--- src/rtl/subr_pkg.sv ---
// Shared constants, state and strobe types for the subroutine sequencer (subr_ctrl).
package subr_pkg;

  localparam int unsigned ADDR_W = 12;
  localparam int unsigned BYTE_W = 8;
  localparam int unsigned NIB_W  = 4;
  localparam int unsigned SP_W   = 3;

  localparam logic [NIB_W-1:0] OPC_JMS = 4'b0101;
  localparam logic [NIB_W-1:0] OPC_BBL = 4'b1100;

  localparam logic [SP_W-1:0] STK_SP_FULL  = 3'd7;
  localparam logic [SP_W-1:0] STK_SP_EMPTY = 3'd0;

  typedef enum logic [2:0] {
    IDLE     = 3'd0,
    JMS_OP2  = 3'd1,
    JMS_PUSH = 3'd2,
    BBL_POP  = 3'd3,
    BBL_WAIT = 3'd4,
    FAULT    = 3'd5
  } subr_state_t;

  // Single-cycle strobes driven towards the stack, PC and accumulator.
  typedef struct packed {
    logic push;
    logic pop;
    logic pc_load;
    logic acc_load;
    logic done;
  } subr_strb_t;

  // Return address of a two-byte call: the byte after the operand, wrapping at 4K.
  function automatic logic [ADDR_W-1:0] ret_addr(input logic [ADDR_W-1:0] pc);
    return ADDR_W'(pc + ADDR_W'(2));
  endfunction

endpackage

--- src/rtl/subr_decode.sv ---
// Opcode classifier: flags JMS/BBL in the high nibble and passes the low nibble through.
module subr_decode
  import subr_pkg::*;
(
  input  logic [BYTE_W-1:0] inst_byte_i,
  output logic              is_jms_o,
  output logic              is_bbl_o,
  output logic [NIB_W-1:0]  nibble_o
);

  logic [NIB_W-1:0] opcode;

  assign opcode   = inst_byte_i[BYTE_W-1:NIB_W];
  assign is_jms_o = (opcode == OPC_JMS);
  assign is_bbl_o = (opcode == OPC_BBL);
  assign nibble_o = inst_byte_i[NIB_W-1:0];

endmodule

--- src/rtl/subr_ctrl.sv ---
// JMS/BBL subroutine sequencer driving the return-address stack, PC redirect and accumulator load.
// Optional stack guard (overflow/underflow -> sticky FAULT) enabled by defining SUBR_STACK_GUARD_EN.
module subr_ctrl
  import subr_pkg::*;
(
  input  logic              clk,
  input  logic              rstN,
  input  logic              instValid,
  input  logic [BYTE_W-1:0] instByte,
  input  logic [ADDR_W-1:0] instPc,
  output logic              instReady,
  output logic              stkPush,
  output logic              stkPop,
  output logic [ADDR_W-1:0] stkPcIn,
  input  logic [ADDR_W-1:0] stkPcOut,
  input  logic [SP_W-1:0]   stkSp,
  output logic              pcLoad,
  output logic [ADDR_W-1:0] pcNext,
  output logic              accLoad,
  output logic [NIB_W-1:0]  accData,
  output logic              done,
  output logic              fault
);

  subr_state_t       state_q, state_d;
  subr_strb_t        strb_q, strb_d;
  logic [ADDR_W-1:0] target_q, target_d;
  logic [ADDR_W-1:0] ret_q, ret_d;
  logic [NIB_W-1:0]  dat_q, dat_d;
  logic              ready_q, ready_d;
  logic              fault_q, fault_d;
  logic              pc_sel_q, pc_sel_d;

  logic              is_jms;
  logic              is_bbl;
  logic [NIB_W-1:0]  nibble;
  logic              accept;
  logic              guard_full;
  logic              guard_empty;

  subr_decode u_decode (
    .inst_byte_i (instByte),
    .is_jms_o    (is_jms),
    .is_bbl_o    (is_bbl),
    .nibble_o    (nibble)
  );

`ifdef SUBR_STACK_GUARD_EN
  assign guard_full  = (stkSp == STK_SP_FULL);
  assign guard_empty = (stkSp == STK_SP_EMPTY);
`else
  logic unused_sp;
  assign unused_sp   = ^stkSp;
  assign guard_full  = 1'b0;
  assign guard_empty = 1'b0;
`endif

  assign accept = instValid && ready_q;

  // Next-state, latch and strobe decode.
  always_comb begin
    state_d  = state_q;
    strb_d   = '0;
    target_d = target_q;
    ret_d    = ret_q;
    dat_d    = dat_q;
    fault_d  = fault_q;
    pc_sel_d = 1'b0;

    case (state_q)
      IDLE: begin
        if (accept) begin
          if (is_jms) begin
            if (guard_full) begin
              state_d = FAULT;
              fault_d = 1'b1;
            end else begin
              state_d  = JMS_OP2;
              target_d = {nibble, BYTE_W'(0)};
              ret_d    = ret_addr(instPc);
            end
          end else if (is_bbl) begin
            if (guard_empty) begin
              state_d = FAULT;
              fault_d = 1'b1;
            end else begin
              state_d    = BBL_POP;
              dat_d      = nibble;
              strb_d.pop = 1'b1;
            end
          end
        end
      end

      JMS_OP2: begin
        if (accept) begin
          state_d        = JMS_PUSH;
          target_d       = {target_q[ADDR_W-1:BYTE_W], instByte};
          strb_d.push    = 1'b1;
          strb_d.pc_load = 1'b1;
          strb_d.done    = 1'b1;
        end
      end

      JMS_PUSH: state_d = IDLE;

      // Popped address arrives one cycle after the pop strobe, so redirect from the stack port.
      BBL_POP: begin
        state_d         = BBL_WAIT;
        strb_d.pc_load  = 1'b1;
        strb_d.acc_load = 1'b1;
        strb_d.done     = 1'b1;
        pc_sel_d        = 1'b1;
      end

      BBL_WAIT: state_d = IDLE;

      FAULT: state_d = FAULT;

      default: state_d = IDLE;
    endcase

    ready_d = (state_d == IDLE) || (state_d == JMS_OP2);
  end

  // State and output registers.
  always_ff @(posedge clk) begin
    if (!rstN) begin
      state_q  <= IDLE;
      strb_q   <= '0;
      target_q <= '0;
      ret_q    <= '0;
      dat_q    <= '0;
      ready_q  <= 1'b1;
      fault_q  <= 1'b0;
      pc_sel_q <= 1'b0;
    end else begin
      state_q  <= state_d;
      strb_q   <= strb_d;
      target_q <= target_d;
      ret_q    <= ret_d;
      dat_q    <= dat_d;
      ready_q  <= ready_d;
      fault_q  <= fault_d;
      pc_sel_q <= pc_sel_d;
    end
  end

  assign instReady = ready_q;
  assign stkPush   = strb_q.push;
  assign stkPop    = strb_q.pop;
  assign stkPcIn   = ret_q;
  assign pcLoad    = strb_q.pc_load;
  assign pcNext    = pc_sel_q ? stkPcOut : target_q;
  assign accLoad   = strb_q.acc_load;
  assign accData   = dat_q;
  assign done      = strb_q.done;
  assign fault     = fault_q;

`ifndef SYNTHESIS
  a_push_pop_excl: assert property (@(posedge clk) disable iff (!rstN) !(stkPush && stkPop));
  a_push_pulse:    assert property (@(posedge clk) disable iff (!rstN) stkPush |=> !stkPush);
  a_pop_pulse:     assert property (@(posedge clk) disable iff (!rstN) stkPop |=> !stkPop);
  a_done_pulse:    assert property (@(posedge clk) disable iff (!rstN) done |=> !done);
`endif

endmodule

--- config.mk ---
export PLATFORM = asap7
export DESIGN_NAME = subr_ctrl
export DESIGN_NICKNAME = d
export VERILOG_FILES = /design/src/rtl/subr_pkg.sv /design/src/rtl/subr_decode.sv /design/src/rtl/subr_ctrl.sv
export SDC_FILE = /design/constraint.sdc
export NUM_CORES = 1
export LEC_CHECK = 0
export ABC_AREA = 1
export BUFFER_PORTS_ARGS = -buffer_cell BUFx2_ASAP7_75t_R
export CORE_UTILIZATION = 32
export CORNER = BC
export CTS_BUF_LIST = BUFx2_ASAP7_75t_R BUFx4_ASAP7_75t_R BUFx8_ASAP7_75t_R
export CTS_CLUSTER_DIAMETER = 30
export CTS_CLUSTER_SIZE = 8
export DETAILED_ROUTE_END_ITERATION = 8
export GPL_TIMING_DRIVEN = 0
export SLEW_MARGIN = 20
export SYNTH_ARGS = -nofsm -noshare
export SYNTH_HDL_FRONTEND = slang
export SYNTH_HIERARCHICAL = 1
export SYNTH_MINIMUM_KEEP_SIZE = 0
export SYNTH_SLANG_ARGS = --single-unit
--- constraint.sdc ---
# times in ps, capacitances in fF
create_clock -name clk -period 340 [get_ports clk]
set_input_delay 85 -clock clk [delete_from_list [all_inputs] [get_ports clk]]
set_output_delay 85 -clock clk [all_outputs]
set_load 10 [all_outputs]
==> impl_results.md <==
* Antenna Violating Nets Remaining at 0
* Largest net degree at the start of global routing at 11
* Nets@finish at approximately 370
* Dpl hpwl at roughly 490 µm
* Vias per cell at ~5.4
* Total core area at between 90 and 100 µm²
* Sequential power share at ~52%
* Hold-critical path depth at 1
* GRT overflow at 0
* Comb power frac at about 18%
* IO Pins at 73
* Fmax at roughly 3.6 GHz
* Area grow syn2layout at 24.8%
* Clock sink count at 36
* Fin. Hold Viols at 0
* Status: completed
* Gpl congestion at about 0.50
* Library cells used by synthesis at 25
* TritonCTS clock tree: done
* RSZ-0062 raised after global routing: no
* Reg2reg path depth at 6
* Worst Path Required at about 260 ps
* P per Cell Area at about 8200 mW/mm²
* Setup tns final at 0 ps
* Area share of fa/ha/maj cells after synthesis at 0%
* Clock skew at between 3 and 4 ps
* Most frequent cells in the layout: BUFx2, DFFHQNx1, INVx1
* CTS Hold Buffers Added at 0
* Slew @ Worst Pin at approximately 57 ps
* Minimum hold slack at 36.5 ps
* Inserted Clock Buffers at 5
* WP data arrival at 191 ps
* Fillers at slightly above 500
* Endpoint type of the worst setup path: output pin
* Die height at 11.8 µm
* Postcts setup bufs at 0
* Buffers on Ports at between 60 and 70
* Slew headroom at 82.2%
* Syn nets at approximately 300
* Share of layout cells above drive strength 1 at 41.1%
* Cell Area, Synth at 30.9 µm²
* Setup CP Type: flop to output pin
* Final WL at between 500 and 600 µm
* Chip width at roughly 12 µm
* Clock network fraction of total power at between 20% and 30%
* Synthesized instance count at 256
* Total die area at approximately 140 µm²
* Slew Viols, Final at 0
* First-pass GRT wire length at roughly 960 µm
* Later-pin clock latency in the skew report at a little under 40 ps
* Compound-Gate Fraction of Synth Area at approximately a quarter
* H-tree depth at 2
* Mean post-synth cell area at between 0.1 and 0.15 µm²
* Switch Pwr at around 89 µW
* Initial Util at 32.5%
* Worst IR Drop VDD at ~0.0018 V
* Ys Warns at 33
* Resized cells post-CTS at 0
* Gr usage total at roughly 5.4%
* Root Driver: BUFx2
* Period minus WS final at roughly 280 ps
* Register bit total from synthesis at 36
* # diodes at 0
* CTS max path bufs at 2
* Worst Setup Start Kind: flop
* Clk slew on worst S/H paths at 24 ps
* Std-Cell Rows at 36
* Via Count at roughly 2,200
* Part of the cycle the worst path needs at 81.1%
* WL/cell at 1.46 µm
* XOR/XNOR share of the synthesized area at under 10%
* Drt pass-1 iters at 4
* Crit-path max FO at 10
* Sw frac at roughly 28%
* Final count of negative-setup-slack endpoints at 0
* Initial DRC count at 50
* Leak at about 25 nW
* Commonest non-fill, non-tap cell in the layout: BUFx2
* Area occupied by multi-input gates at 17.3 µm²
* Largest family of logic cells by synthesized area: simple AND/OR/NAND/NOR gates
* Number of global-route vias before repair at 2,244
* Hold crit path type: flop to flop
* Max cap viols at 0
* Simple logic cell fraction of the synthesized area at just under 30%
* Sequential Area at around 10 µm²
* Drc violations at 0
* P_int at around 230 µW
* Seq/Total Area, Yosys at about a third
==> worst paths after layout <==
check | from | slack [ps] | end
worst max-delay path | pc_sel_q$_SDFF_PN0_ | 64 | pcNext[4]
worst min-delay path | stkPcIn[1]$_SDFFE_PN0P_ | 36 | stkPcIn[1]$_SDFFE_PN0P_
worst max register to register | state_q[2]$_SDFF_PN0_ | 164 | target_q[6]$_SDFFE_PN0P_
worst min register to register | stkPcIn[1]$_SDFFE_PN0P_ | 36 | stkPcIn[1]$_SDFFE_PN0P_
==> state kept, by name, indices dropped and copies added, names as in the netlist <==
signal and cells:
stkPop 1, state_q 3, accData 4, stkPush 1, pc_sel_q 1, stkPcIn 12, instReady 1, target_q 12
done 1
==> per-layer routing <==
layer | up-vias | routed length, µm | GRT usage, %
M1 | 955 | - | -
M6 | 0 | 0 | 0
M7 | - | 0 | 0
M3 | 104 | 266 | 10.3
M2 | 1083 | 230 | 11.4
M5 | 0 | 43 | 2.83
M4 | 52 | 50 | 2.09
==> cells in the mapped netlist <==
library cell	n	area, µm²
DFFHQNx1	36	10.5
INVx1	33	1.44
AO21x1	30	2.62
NOR2x1	26	2.27
NAND2x1	23	2.01
AOI21x1	19	2.22
OA21x2	18	1.84
AND3x1	16	1.40
BUFx2	12	0.875
AND2x2	7	0.612
OAI21x1	6	0.700
NAND2x2	4	0.583
INVx2	3	0.175
NAND3x1	3	0.481
NAND3x2	3	0.875
XOR2x2	3	0.481
BUFx6f	2	0.292
INVx4	2	0.175
NOR2x2	2	0.292
NOR3x1	2	0.321
XNOR2x2	2	0.321
AND2x4	1	0.146
AND3x2	1	0.102
BUFx3	1	0.0875
TIELOx1	1	0.0437
==> power by group through the flow <==
stage                     clock network [mW]  logic [mW]  registers [mW]
after floorplan                            0      0.0403           0.170
after global placement                     0      0.0572           0.170
after detailed placement                   0      0.0575           0.170
after CTS                             0.0956      0.0576           0.164
after global routing                   0.100      0.0597           0.164
final                                 0.0932      0.0571           0.164
==> kinds of logic (layout without fill, tap and decap cells) <==
family / count (synthesis) / in the layout
and+or+nand+nor: 88 / 88
other: 1 / 1
DFF: 36 / 36
buffers and inverters: 53 / 128
AOI/OAI and AO/OA: 73 / 73
xor gates and xnor gates: 5 / 5
==> critical path, stage by stage (launching register included) <==
cell	delay, ps
DFFHQNx1	37
INVx1	25
BUFx2	35
NOR2x1	12
AO21x1	17
BUFx2	25
==> stage by stage <==
stage | cell area (µm²) | std cells | util, % | power, mW | setup slack [ps]
after detailed placement | 37.8 | 395 | 39.8 | 0.228 | 95.8
after global placement | 37.8 | 395 | 39.8 | 0.228 | 96.0
after CTS | 38.5 | 403 | 40.6 | 0.317 | 61.8
after global routing | 38.5 | 403 | 40.6 | 0.324 | 52.4
after floorplan | 30.9 | 256 | - | 0.210 | 117
final | 38.5 | 403 | 40.6 | 0.314 | 64.3
==> final cells by class <==
type | count | area share, %
multi-input cells | 166 | 44.8
well taps | 72 | 5.45
tie cells | 1 | 0.114
repair buffers | 67 | 12.7
inverters | 38 | 4.65
flip-flops and latches | 36 | 27.2
plain buffers | 15 | 3.25
clock buffers | 8 | 1.78
No activity file was read; power rests on OpenSTA's default activity.
